`config.mk`:
```
export PLATFORM = asap7
export DESIGN_NAME = mac_operand_feeder
export DESIGN_NICKNAME = d
export VERILOG_FILES = /design/src/rtl/mac_operand_feeder.sv
export SDC_FILE = /design/constraint.sdc
export NUM_CORES = 1
export LEC_CHECK = 0
export BUFFER_PORTS_ARGS = -buffer_cell BUFx2_ASAP7_75t_R
export CAP_MARGIN = 15
export CELL_PAD_IN_SITES_DETAIL_PLACEMENT = 0
export CELL_PAD_IN_SITES_GLOBAL_PLACEMENT = 1
export CORE_MARGIN = 1.5
export CORE_UTILIZATION = 49
export CORNER = WC
export CTS_CLUSTER_SIZE = 30
export DETAILED_ROUTE_END_ITERATION = 8
export MAX_ROUTING_LAYER = M5
export PLACE_DENSITY = 0.9
export SLEW_MARGIN = 20
export SYNTH_ARGS = -nofsm -noshare
export SYNTH_HDL_FRONTEND = slang
export SYNTH_SLANG_ARGS = --single-unit
export TNS_END_PERCENT = 50
```
`constraint.sdc`:
```
# times in ps, capacitances in fF
create_clock -name clk -period 640 [get_ports clk]
set_clock_uncertainty 10 [all_clocks]
set_input_delay 64 -clock clk [delete_from_list [all_inputs] [get_ports clk]]
set_output_delay 64 -clock clk [all_outputs]
set_load 0.5 [all_outputs]
```
`src/rtl/mac_operand_feeder.sv`:
```
// mac_operand_feeder: buffers operand pairs in a circular FIFO and streams them into a MAC as Clr, N x En, done.
module mac_operand_feeder #(
   parameter int DATA_W = 8,
   parameter int DEPTH  = 8
) (
   input  logic                       clk,
   input  logic                       rst_n,
   input  logic                       wr_en,
   input  logic [DATA_W-1:0]          wr_a,
   input  logic [DATA_W-1:0]          wr_b,
   output logic                       wr_ready,
   input  logic                       start,
   output logic                       En,
   output logic                       Clr,
   output logic [DATA_W-1:0]          Ain,
   output logic [DATA_W-1:0]          Bin,
   output logic                       busy,
   output logic                       done,
   output logic                       full,
   output logic                       empty,
   output logic [$clog2(DEPTH+1)-1:0] count
);
   localparam int PW = $clog2(DEPTH);
   localparam int CW = $clog2(DEPTH+1);
   typedef enum logic [1:0] {IDLE, CLEAR, STREAM, DONE} state_t;
   state_t state_q, state_d;
   logic [PW-1:0] wptr_q, wptr_d, rptr_q, rptr_d;
   logic [CW-1:0] count_q, count_d;
   logic en_q, en_d, clr_q, clr_d, done_q, done_d;
   logic [DATA_W-1:0] ain_q, ain_d, bin_q, bin_d;
   logic [2*DATA_W-1:0] mem_q [DEPTH];
   logic push, pop;
   assign full     = count_q == CW'(DEPTH);
   assign empty    = count_q == '0;
   assign wr_ready = state_q == IDLE && !full;
   assign push     = wr_en && wr_ready;
   // CLEAR always pops the first pair so En rises on the cycle right after Clr
   assign pop      = state_q == CLEAR || (state_q == STREAM && !empty);
   assign busy     = state_q != IDLE;
   assign count    = count_q;
   assign En       = en_q;
   assign Clr      = clr_q;
   assign done     = done_q;
   assign Ain      = ain_q;
   assign Bin      = bin_q;
   always_comb begin
      state_d = state_q == IDLE   ? ((start && (!empty || push)) ? CLEAR : IDLE)
              : state_q == CLEAR  ? STREAM
              : state_q == STREAM ? (empty ? DONE : STREAM)
              : IDLE;
      wptr_d  = push ? (wptr_q == PW'(DEPTH-1) ? '0 : wptr_q + 1'b1) : wptr_q;
      rptr_d  = pop ? (rptr_q == PW'(DEPTH-1) ? '0 : rptr_q + 1'b1) : rptr_q;
      count_d = count_q + CW'(push) - CW'(pop);
      en_d    = pop;
      clr_d   = state_d == CLEAR;
      done_d  = state_d == DONE;
      {ain_d, bin_d} = pop ? mem_q[rptr_q] : '0;
   end
   always_ff @(posedge clk) begin
      if (push) mem_q[wptr_q] <= {wr_a, wr_b};
   end
   always_ff @(posedge clk) begin
      if (!rst_n) begin
         state_q <= IDLE;
         wptr_q  <= '0;
         rptr_q  <= '0;
         count_q <= '0;
         en_q    <= 1'b0;
         clr_q   <= 1'b0;
         done_q  <= 1'b0;
         ain_q   <= '0;
         bin_q   <= '0;
      end else begin
         state_q <= state_d;
         wptr_q  <= wptr_d;
         rptr_q  <= rptr_d;
         count_q <= count_d;
         en_q    <= en_d;
         clr_q   <= clr_d;
         done_q  <= done_d;
         ain_q   <= ain_d;
         bin_q   <= bin_d;
      end
   end
endmodule

```
`asap7_excerpts/config.mk`:
```
# From asap7/config.mk (excerpt)
# The design's config.mk overrides what is set with ?=.
export DONT_USE_CELLS          = *x1p*_ASAP7* *xp*_ASAP7*
export DONT_USE_CELLS          += SDF* ICG*
export MIN_ROUTING_LAYER       ?= M2
export MIN_CLK_ROUTING_LAYER   ?= M4
export MAX_ROUTING_LAYER       ?= M7
```
`asap7_excerpts/tech.lef`:
```
# From asap7/lef/asap7_tech_1x_201209.lef (excerpt)
LAYER M2
  TYPE ROUTING ;
  DIRECTION HORIZONTAL ;
  WIDTH 0.018 ;
  PITCH 0.045 0.036 ;
END M2
LAYER M3
  TYPE ROUTING ;
  DIRECTION VERTICAL ;
  PITCH 0.036 ;
  WIDTH 0.018 ;
END M3
LAYER M4
  TYPE ROUTING ;
  DIRECTION HORIZONTAL ;
  PITCH 0.048 ;
  WIDTH 0.024 ;
END M4
LAYER M5
  TYPE ROUTING ;
  DIRECTION VERTICAL ;
  PITCH 0.048 ;
  WIDTH 0.024 ;
END M5
LAYER M6
  TYPE ROUTING ;
  DIRECTION HORIZONTAL ;
  PITCH 0.064 ;
  WIDTH 0.032 ;
END M6
LAYER M7
  TYPE ROUTING ;
  DIRECTION VERTICAL ;
  PITCH 0.064 ;
  WIDTH 0.032 ;
  TYPE ROUTING ;
  DIRECTION VERTICAL ;
END M7
# From asap7/lef/asap7sc7p5t_28_R_1x_220121a.lef (excerpt)
SITE asap7sc7p5t
  CLASS CORE ;
  SIZE 0.054 BY 0.270 ;
END asap7sc7p5t
```
`asap7_excerpts/setRC.tcl`:
```
# From asap7/setRC.tcl (excerpt)
# Resistance in kohm and capacitance in fF, per um of wire. Final timing uses extracted values instead.
set_layer_rc -layer M2 -resistance 4.62311E-02 -capacitance 1.84542E-01
set_layer_rc -layer M3 -resistance 3.63251E-02 -capacitance 1.53955E-01
set_layer_rc -layer M4 -resistance 2.03083E-02 -capacitance 1.89434E-01
set_layer_rc -layer M5 -resistance 1.93005E-02 -capacitance 1.71593E-01
set_layer_rc -layer M6 -resistance 1.18619E-02 -capacitance 1.76146E-01
set_layer_rc -layer M7 -resistance 1.25311E-02 -capacitance 1.47030E-01
set_wire_rc -signal -resistance 3.23151E-02 -capacitance 1.73323E-01
set_wire_rc -clock -resistance 5.13971E-02 -capacitance 1.44549E-01
```
`asap7_excerpts/cells.lib`:
```
/* Parts of the Liberty data used for synthesis and timing (excerpt, values as in the source).
   Cells: for some kinds of gate, the type with the most total area after synthesis of run 1. It
   also covers part of the worst setup path after synthesis of run 1. Some of that path's arcs have
   their delay table, with only the index points near the path's slews and loads. Of an arc's
   conditions, only those that set its delay on the path are kept. Further tables are examples, with
   their first few index points only. Units and nominal conditions, the same in each file, are given
   once. Other cells, attributes and tables are omitted. */
/* asap7/lib/NLDM/asap7sc7p5t_AO_RVT_SS_nldm_211120.lib.gz */
library (asap7sc7p5t_AO_RVT_SS_nldm_211120) {
  delay_model : table_lookup;
  capacitive_load_unit (1,ff);
  leakage_power_unit : "1pW";
  time_unit : "1ps";
  voltage_unit : "1V";
  input_threshold_pct_fall : 50;
  input_threshold_pct_rise : 50;
  nom_temperature : 100;
  nom_voltage : 0.63;
  output_threshold_pct_fall : 50;
  output_threshold_pct_rise : 50;
  slew_lower_threshold_pct_fall : 10;
  slew_lower_threshold_pct_rise : 10;
  slew_upper_threshold_pct_fall : 90;
  slew_upper_threshold_pct_rise : 90;
  operating_conditions (PVT_0P63V_100C) {
    process : 1;
    temperature : 100;
    voltage : 0.63;
  }
  lu_table_template (delay_template_7x7_x1) {
    variable_1 : input_net_transition;
    variable_2 : total_output_net_capacitance;
  }
  cell (AO21x2_ASAP7_75t_R) {
    area : 0.10206;
    leakage_power () {
      value : 2239.41;
    }
    pin (Y) {
      direction : output;
      function : "(A1 * A2) + (B)";
    }
    pin (A1) {
      direction : input;
      capacitance : 0.514953;
    }
    pin (A2) {
      direction : input;
      capacitance : 0.529686;
    }
    pin (B) {
      direction : input;
      capacitance : 0.530288;
    }
  }
  cell (AOI21x1_ASAP7_75t_R) {
    area : 0.11664;
    pin (Y) {
      direction : output;
      function : "(!A1 * !B) + (!A2 * !B)";
      timing () {
        related_pin : "A1";
        timing_sense : negative_unate;
        timing_type : combinational;
        cell_fall (delay_template_7x7_x1) {
          index_1 ("20, 40, 80");
          index_2 ("0.72, 1.44, 2.88");
          values ( \
            "15.9777, 19.2885, 25.5205", \
            "21.0085, 25.3524, 32.6028", \
            "27.6946, 33.7085, 43.4918" \
          );
        }
      }
    }
    pin (A1) {
      direction : input;
      capacitance : 1.02945;
    }
    pin (A2) {
      direction : input;
      capacitance : 0.885352;
    }
    pin (B) {
      direction : input;
      capacitance : 1.06635;
    }
  }
}
/* asap7/lib/NLDM/asap7sc7p5t_INVBUF_RVT_SS_nldm_220122.lib.gz */
library (asap7sc7p5t_INVBUF_RVT_SS_nldm_211120) {
  lu_table_template (delay_template_7x7_x1) {
    variable_1 : input_net_transition;
    variable_2 : total_output_net_capacitance;
  }
  cell (BUFx3_ASAP7_75t_R) {
    area : 0.08748;
    pin (Y) {
      direction : output;
      function : "A";
      timing () {
        related_pin : "A";
        timing_sense : positive_unate;
        timing_type : combinational;
        cell_rise (delay_template_7x7_x1) {
          index_1 ("10, 20, 40");
          index_2 ("1.44, 2.88, 5.76");
          values ( \
            "23.3848, 27.1437, 33.8478", \
            "27.1431, 30.8771, 37.5719", \
            "33.8486, 37.6256, 44.2903" \
          );
        }
      }
    }
    pin (A) {
      direction : input;
      capacitance : 0.587707;
    }
  }
}
/* asap7/lib/NLDM/asap7sc7p5t_OA_RVT_SS_nldm_211120.lib.gz */
library (asap7sc7p5t_OA_RVT_SS_nldm_211120) {
  cell (OA211x2_ASAP7_75t_R) {
    area : 0.11664;
    leakage_power () {
      value : 2244.72;
    }
    pin (Y) {
      direction : output;
      function : "(A1 * B * C) + (A2 * B * C)";
    }
    pin (A1) {
      direction : input;
      capacitance : 0.452518;
    }
    pin (A2) {
      direction : input;
      capacitance : 0.481403;
    }
    pin (B) {
      direction : input;
      capacitance : 0.364942;
    }
    pin (C) {
      direction : input;
      capacitance : 0.375156;
    }
  }
}
/* asap7/lib/NLDM/asap7sc7p5t_SEQ_RVT_SS_nldm_220123.lib */
library (asap7sc7p5t_SEQ_RVT_SS_nldm_220123) {
  lu_table_template (delay_template_7x7) {
    variable_1 : input_net_transition;
    variable_2 : total_output_net_capacitance;
  }
  power_lut_template (passive_power_template_7x1) {
    variable_1 : input_transition_time;
  }
  cell (DFFHQNx1_ASAP7_75t_R) {
    area : 0.2916;
    leakage_power () {
      value : 3148.24;
    }
    pin (QN) {
      direction : output;
      function : "IQN";
      timing () {
        related_pin : "CLK";
        timing_sense : non_unate;
        timing_type : rising_edge;
        cell_rise (delay_template_7x7) {
          index_1 ("5, 10");
          index_2 ("2.88, 5.76, 11.52");
          values ( \
            "89.0468, 110.158, 148.157", \
            "90.8545, 111.962, 149.964" \
          );
        }
      }
    }
    pin (CLK) {
      direction : input;
      capacitance : 0.446638;
      internal_power () {
        when : "(!D * !QN)";
        fall_power (passive_power_template_7x1) {
          index_1 ("5, 10, 20");
          values ( \
            "0.451302, 0.449199, 0.445102" \
          );
        }
      }
    }
    pin (D) {
      direction : input;
      capacitance : 0.524726;
    }
    ff (IQN,IQNN) {
      clocked_on : "CLK";
      next_state : "!D";
    }
  }
}
/* asap7/lib/NLDM/asap7sc7p5t_SIMPLE_RVT_SS_nldm_211120.lib.gz */
library (asap7sc7p5t_SIMPLE_RVT_SS_nldm_211120) {
  lu_table_template (delay_template_7x7_x1) {
    variable_1 : input_net_transition;
    variable_2 : total_output_net_capacitance;
  }
  cell (AND2x2_ASAP7_75t_R) {
    area : 0.08748;
    pin (Y) {
      direction : output;
      function : "(A * B)";
      timing () {
        related_pin : "B";
        timing_sense : positive_unate;
        timing_type : combinational;
        cell_rise (delay_template_7x7_x1) {
          index_1 ("10, 20, 40");
          index_2 ("1.44, 2.88");
          values ( \
            "29.6422, 35.3243", \
            "32.8624, 38.5289", \
            "39.1545, 44.7979" \
          );
        }
      }
    }
    pin (A) {
      direction : input;
      capacitance : 0.447496;
    }
    pin (B) {
      direction : input;
      capacitance : 0.490388;
    }
  }
  cell (AND3x1_ASAP7_75t_R) {
    area : 0.08748;
    leakage_power () {
      value : 1507.8;
    }
    pin (Y) {
      direction : output;
      function : "(A * B * C)";
    }
    pin (A) {
      direction : input;
      capacitance : 0.548668;
    }
    pin (B) {
      direction : input;
      capacitance : 0.511133;
    }
    pin (C) {
      direction : input;
      capacitance : 0.510343;
    }
  }
  cell (FAx1_ASAP7_75t_R) {
    area : 0.20412;
    pin (CON) {
      direction : output;
      function : "(!A * !B) + (!A * !CI) + (!B * !CI)";
      timing () {
        related_pin : "CI";
        timing_sense : negative_unate;
        timing_type : combinational;
        when : "(!A * B)";
        cell_rise (delay_template_7x7_x1) {
          index_1 ("20, 40");
          index_2 ("0.72, 1.44");
          values ( \
            "32.0129, 41.5366", \
            "38.159, 47.5405" \
          );
        }
      }
    }
    pin (SN) {
      direction : output;
      function : "(A * B * !CI) + (A * !B * CI) + (!A * B * CI) + (!A * !B * !CI)";
    }
    pin (A) {
      direction : input;
      capacitance : 1.68142;
    }
    pin (B) {
      direction : input;
      capacitance : 1.83977;
    }
    pin (CI) {
      direction : input;
      capacitance : 1.3961;
    }
  }
  cell (OR3x1_ASAP7_75t_R) {
    area : 0.08748;
    pin (Y) {
      direction : output;
      function : "(A) + (B) + (C)";
      timing () {
        related_pin : "C";
        timing_sense : positive_unate;
        timing_type : combinational;
        cell_rise (delay_template_7x7_x1) {
          index_1 ("20, 40, 80");
          index_2 ("1.44, 2.88");
          values ( \
            "30.7887, 40.28", \
            "36.9696, 46.4907", \
            "45.4454, 54.9813" \
          );
        }
      }
    }
    pin (A) {
      direction : input;
      capacitance : 0.549179;
    }
    pin (B) {
      direction : input;
      capacitance : 0.510903;
    }
    pin (C) {
      direction : input;
      capacitance : 0.511424;
    }
  }
  cell (XNOR2x2_ASAP7_75t_R) {
    area : 0.16038;
    pin (Y) {
      direction : output;
      function : "(A * B) + (!A * !B)";
      timing () {
        related_pin : "B";
        timing_sense : negative_unate;
        timing_type : combinational;
        when : "!A";
        cell_rise (delay_template_7x7_x1) {
          index_1 ("10, 20, 40");
          index_2 ("1.44, 2.88");
          values ( \
            "43.8185, 49.056", \
            "46.7809, 52.0103", \
            "52.4053, 57.6436" \
          );
        }
      }
    }
    pin (A) {
      direction : input;
      capacitance : 0.902191;
    }
    pin (B) {
      direction : input;
      capacitance : 0.858791;
    }
  }
}
```
## The excerpt's cells in the synthesized netlist of run 1

Instances and area:

| cell type | count | area of all instances (um^2) |
|---|---|---|
| DFFHQNx1 | 159 | 46.364 |
| AND3x1 | 132 | 11.547 |
| AO21x2 | 105 | 10.716 |
| OA211x2 | 68 | 7.932 |
| OR3x1 | 33 | 2.887 |
| AOI21x1 | 16 | 1.866 |
| BUFx3 | 10 | 0.875 |
| AND2x2 | 7 | 0.612 |
| XNOR2x2 | 2 | 0.321 |
| FAx1 | 1 | 0.204 |
| other types (25) | 347 | 28.868 |
| all cells | 880 | 112.193 |

## Cell delays on the worst setup path before layout of run 1

OpenSTA, ideal clock, no wires.

- Kind: register to register
- Clock arrival at the launching flip-flop: 0.0 ps

Arcs:

| cell type | pins | transitions | input slew (ps) | output load (fF) | cell delay (ps) | output arrival (ps) |
|---|---|---|---|---|---|---|
| DFFHQNx1 | CLK to QN | rise to rise | 0.0 | 6.59 | 113.8 | 113.8 |
| AND4x1 | C to Y | rise to rise | 108.3 | 0.59 | 59.1 | 172.9 |
| BUFx3 | A to Y | rise to rise | 23.2 | 3.07 | 32.4 | 205.3 |
| OR3x1 | C to Y | rise to rise | 21.2 | 1.51 | 31.6 | 236.9 |
| AND2x2 | B to Y | rise to rise | 27.7 | 2.86 | 40.9 | 277.8 |
| AOI21x1 | A1 to Y | rise to fall | 28.7 | 1.40 | 21.7 | 299.5 |
| FAx1 | CI to CON | fall to rise | 24.7 | 0.86 | 35.3 | 334.8 |
| XNOR2x2 | B to Y | rise to fall | 70.0 | 0.77 | 64.6 | 399.3 |
| XNOR2x2 | B to Y | fall to rise | 15.8 | 0.49 | 42.1 | 441.4 |
| AND2x2 | B to Y | rise to rise | 16.0 | 0.52 | 28.0 | 469.4 |

- Arrival: 469.4 ps
- Data required time: 601.8 ps
- Slack: 132.4 ps

==> results.cfg, run 1 <==
[detailed_routing]
routed_wl_mm = 2.30
via_per_inst = 7.36
drtIter0Drc = 203
firstDrtPassIters = 4
m4_length_um = 224
num_vias = 7613
routedWlPerCell_um = 2.22
dr_wl_m3_mm = 1.10
ant_nets = 0
drc = 0
drt-m2-wl_um = 946

[worst_setup_path]
worstSetupStartpointType = flip-flop
r2r_start = count[2]
critPathArrivalTime_ps = 641
crit_chain = AND4x1 -> OR3x1 -> AND2x2 -> AOI21x1 -> FAx1 -> XNOR2x2 -> XNOR2x2 -> AND2x2
critPathRequiredTime_ps = 738
worstSetupStartpoint = count[2]
crit_buf_inv = 0
slowest_stage = DFFHQNx1
worstSetupPathType = flip-flop to flip-flop
critPathMaxStageDelay_ps = 130
crit_path_end_kind = flip-flop
critPathMaxFanout = 8
critPathTopFamily = simple AND/OR/NAND/NOR gates

[timing]
setup_violations = 0
worst_slack_ps = 97.3
hold_violations = 0
rsz0062_at_grt = false
fin_crit_sh = 0.848
slew_viol_final = 0
setup_tns_ps = 0
timing.final.crit_period_ps = 543
maxSlewHeadroom = 0.272
max_freq_mhz = 1840
worst_slew_pin_slew_ps = 233

[place]
pre_cts_slack_ps = 97.3
dp_hpwl_mm = 1.41
gp_congestion = 0.592
post_dp_cell_area_sq_um = 112
portBuffers = 46

[finish]
area_delta_synth_final_pct = 5.72
drive_gt1_frac = 0.365
antenna_cells = 0
finish.utilization = 0.530
layout_commonest_cell = DFFHQNx1
most-common-layout-cells = DFFHQNx1 (158), INVx1 (148), AND3x1 (132)
layout.nets = 934
stdcell_area_sq_um = 119

[synth]
synth_top_area_share = 0.413
syn_area_sq_um = 112
synth.area.top_cells = DFFHQNx1 (41%), AND3x1 (10%), AO21x2 (9.6%)
synthSimpleGateAreaFrac = 0.223
synth_compound_area_frac = 0.226
syn-mean-instance-area_sq_um = 0.127
synth-seq-cells = 159
synth_warnings = 1
synthAdderAreaFrac = 0.00182
synth_area_leader_cell = DFFHQNx1
synthesis.nets = 901
yosysUniqueCellTypes = 35
ys_seq_area_frac = 0.413
synth_comb_area_leader = compound AO/OA/AOI/OAI gates
synthCells = 880
synth_xor_area_frac = 0.00429

[pwr]
power.leakage_nw = 1550
power.total_uw = 943
ir_drop_mv = 2.90
p_per_area_nw_per_um2 = 7950

[grt]
grt_max_degree = 52
grt_pass1_wl_mm = 3.53
grt-ovfl-total = 0
track_usage = 0.110
grt_pass1_vias = 6706

[floorplan]
fp.dieH_um = 18.1
start_util = 0.501
design.core.area_sq_um = 224
row_count = 55
ios = 47
dieArea_sq_um = 329
die_w_um = 18.1

[cts]
cts_resized = 0
cts.clk_slew.worst_paths_ps = 23
cts_sinks = 159
cts_buffer_depth = 2
cts_buffers = 17
hold_buffers = 19
cts_tree = built
htree_levels = 4
cts_setup_buffers = 0
root_buffer = BUFx4
clk_latency_ps = 124

[min_path]
min_from = wr_b[3]
min_path_type = input port to flip-flop

[flow_run]
cap_viol_max_count = 0

[status]
outcome = finished clean
[registers in the layout, summed over array words and instances (netlist names), 2 cells and up]
name,cells
count,4
state_q,2
Ain,8
rptr_q,3
mem_q,128
Bin,8
wptr_q,3
[worst register-to-register path, delay by kind of cell (launching register included)]
kind            cells  stage delay, ps
simple gates        4             208
flops               1             130
xor+xnor            2             109
fa+ha+maj           1              44
compound gates      1              25
[metal layers]
| metal | share of wire | vias up | track usage |
|---|---|---|---|
| M6 | 0 | 0 | - |
| M2 | 0.41 | 4126 | 0.209 |
| M3 | 0.48 | 463 | 0.167 |
| M5 | 0.010 | 0 | 0.0120 |
| M4 | 0.098 | 34 | 0.0238 |
| M7 | 0 | - | - |
| M1 | - | 2990 | - |
[cells by family after synthesis]
logic type      after synthesis
buf+inv                     218
flops                       159
fa+ha+maj                     1
simple gates                265
compound gates              234
xor+xnor                      3
[path summary, 6_finish.rpt]
check                  to  slack (ps)  cells after the start
max              count[2]          97                      8
min reg2reg  mem_q[5][13]          87                      2
min           mem_q[4][3]           6                      3
max reg2reg      count[2]          97                      8
[Yosys cell counts (all sizes together)]
cell and instances:
DFFHQN 159, INV 149, AND3 141, AO21 131, NAND2 74, BUF 69, OA211 68, OR3 33
AOI21 16, OA21 13, AND2 8, AND4 2, OA31 2, OR2 2, OR4 2, XNOR2 2
AO211 1, AO22 1, AO31 1, AOI221 1, FA 1, NAND3 1, NOR2 1, OR5 1
XOR2 1
[cell type report]
| type | count | area, sq um |
|---|---|---|
| Clock buffer | 23 | 4.34 |
| Clock inverter | 8 | 0.642 |
| Fill cell | 1163 | 105 |
| Inverter | 149 | 6.53 |
| Multi-Input combinational cell | 503 | 51.1 |
| Sequential cell | 159 | 46.4 |
| Tap cell | 110 | 3.21 |
| Timing Repair Buffer | 83 | 6.43 |
[stage by stage]
step                      instances  hold slack [ps]
final                          1035             6.48
after global routing           1035             1.10
after CTS                      1035             3.21
after detailed placement        985             86.1
after global placement          983             86.1
after floorplan                 880             59.5
[power by group]
| part | internal [mW] | switching [mW] | total [mW] |
|---|---|---|---|
| sequential | 0.353 | 0.0403 | 0.394 |
| clock | 0.114 | 0.0869 | 0.201 |
| combinational | 0.184 | 0.163 | 0.348 |
Power figures use the tool's default switching activity.
==> inputs of run 2 (changes only) <==
Settings changed: CORE_UTILIZATION 49 to 44, PLACE_DENSITY 0.9 to 0.86.
Clock period 640 ps to 490 ps, I/O delays scaled along.
==> run 2 against run 1 <==
Critical path type unchanged. Critical path depth unchanged. Count of clock-buffer cells in the layout up 9. Clock power up 78%. First-iteration DRC count down 8.4%. Utilization down 3.3 points. Cell count up 4.4%. Fmax up 16%. Setup slack worse by 74 ps. Via count up 2.3%. Flip-flop and latch count unchanged.
==> results.cfg, run 2 (synthesis results as in run 1) <==
[floorplan]
die_w_um = 19.0
ios = 47
start_util = 0.450
dieArea_sq_um = 360
design.core.area_sq_um = 249
row_count = 58
fp.dieH_um = 19.0

[cts]
root_buffer = BUFx4
cts_tree = built
cts.clk_slew.worst_paths_ps = 24
cts_sinks = 159
cts_buffers = 17
cts_buffer_depth = 2
htree_levels = 4
clk_latency_ps = 126

[timing]
hold_violations = 0
worst_slack_ps = 23.4
fin_hold_ws_ps = 6.66
setup_tns_ps = 0
max_freq_mhz = 2140
fin_crit_sh = 0.952
rsz0062_at_grt = false
worst_slew_pin_slew_ps = 181
setup_violations = 0
maxSlewHeadroom = 0.435
slew_viol_final = 0
timing.final.crit_period_ps = 467

[pwr]
ir_drop_mv = 3.92
power.leakage_nw = 1650
p_per_area_nw_per_um2 = 10800

[finish]
layout.nets = 973
regMostFlops = mem_q
layout_commonest_cell = DFFHQNx1
largest_reg_flops = 128
drive_gt1_frac = 0.393
most-common-layout-cells = DFFHQNx1 (157), INVx1 (148), AND3x1 (132)
antenna_cells = 0
area_delta_synth_final_pct = 10.5

[detailed_routing]
num_vias = 7790
drtIter0Drc = 186
firstDrtPassIters = 4
routed_wl_mm = 2.42
ant_nets = 0
routedWlPerCell_um = 2.24
via_per_inst = 7.21
drc = 0

[worst_setup_path]
critPathRequiredTime_ps = 590
worstSetupPathType = flip-flop to flip-flop
critPathMaxFanout = 6
critPathArrivalTime_ps = 567
worstSetupStartpointType = flip-flop
crit_path_end_kind = flip-flop

[grt]
grt_pass1_wl_mm = 3.72
gr-usage-m4 = 0.0186
grt_max_degree = 53
gr-usage-m2 = 0.202
busiest_layer = M2
grt_pass1_vias = 7015
grt-ovfl-total = 0
use_m3 = 0.155
track_usage = 0.105

[place]
dp_hpwl_mm = 1.49
portBuffers = 46
gp_congestion = 0.577
pre_cts_slack_ps = 18.5

[min_path]
min_path_type = input port to flip-flop

[status]
outcome = finished clean

[flow_run]
cap_viol_max_count = 0
-- run 2: changes by cell type in the layout (fill, tap and decap cells not counted), moves of 2 or more --
| cell | delta |
|---|---|
| BUFx10 | +2 |
| BUFx2 | +36 |
| BUFx24 | +5 |
| BUFx5 | +2 |
| INVx3 | -6 |
| INVx5 | -2 |
-- run 2: repair_timing --
| item | 4_1_cts | 5_1_grt |
|---|---|---|
| hold endpoints to repair | 141 | 1 |
| resized for setup | 0 | 0 |
| setup buffers | 0 | 0 |
| hold buffers | 36 | 1 |
-- run 2: layout make-up --
| class | count | area, sq um |
|---|---|---|
| tap | 116 | 3.38 |
| sequential | 159 | 46.4 |
| multi-input combinational | 503 | 51.1 |
| inverter | 149 | 6.53 |
| fill | 1251 | 126 |
| timing repair buffer | 122 | 9.36 |
| clock buffer | 32 | 7.22 |
-- run 2: stage by stage --
| step | total power, mW | utilization | instances | cell area [sq um] |
|---|---|---|---|---|
| floorplan | 0.975 | - | 880 | 112 |
| global placement | 0.987 | 0.457 | 1012 | 114 |
| detailed placement | 0.990 | 0.457 | 1012 | 114 |
| CTS | 1.34 | 0.497 | 1080 | 124 |
| global route | 1.38 | 0.497 | 1081 | 124 |
| finish | 1.34 | 0.497 | 1081 | 124 |
-- run 2: worst max-delay path: stages, from the launching register on --
cell and delay, ps:
DFFHQNx2 109, AND4x1 59, OR3x1 36, AND2x2 43
AOI21x1 22, FAx1 38, XNOR2x2 64, XNOR2x2 42
AND2x2 28
-- run 2: per-layer routing --
layer / part of all wire / routed length, um
M2: 0.43 / 1030
M3: 0.47 / 1150
M4: 0.087 / 211
M5: 0.013 / 31
M6: 0 / 0
M7: 0 / 0
-- run 2: path summary, 6_finish.rpt --
check / end / slack (ps) / startpoint / depth (start not counted)
max: count[2] / 23 / count[1] / 8
min: mem_q[2][13] / 7 / wr_a[5] / 4
max reg2reg: count[2] / 23 / count[1] / 8
min reg2reg: mem_q[5][10] / 87 / mem_q[5][10] / 2
-- run 2: power by group --
part / total [mW] / switching [mW] / internal, mW / leakage [nW]
logic: 0.479 / 0.226 / 0.252 / 1060
registers: 0.507 / 0.0447 / 0.462 / 439
clock network: 0.358 / 0.115 / 0.243 / 151
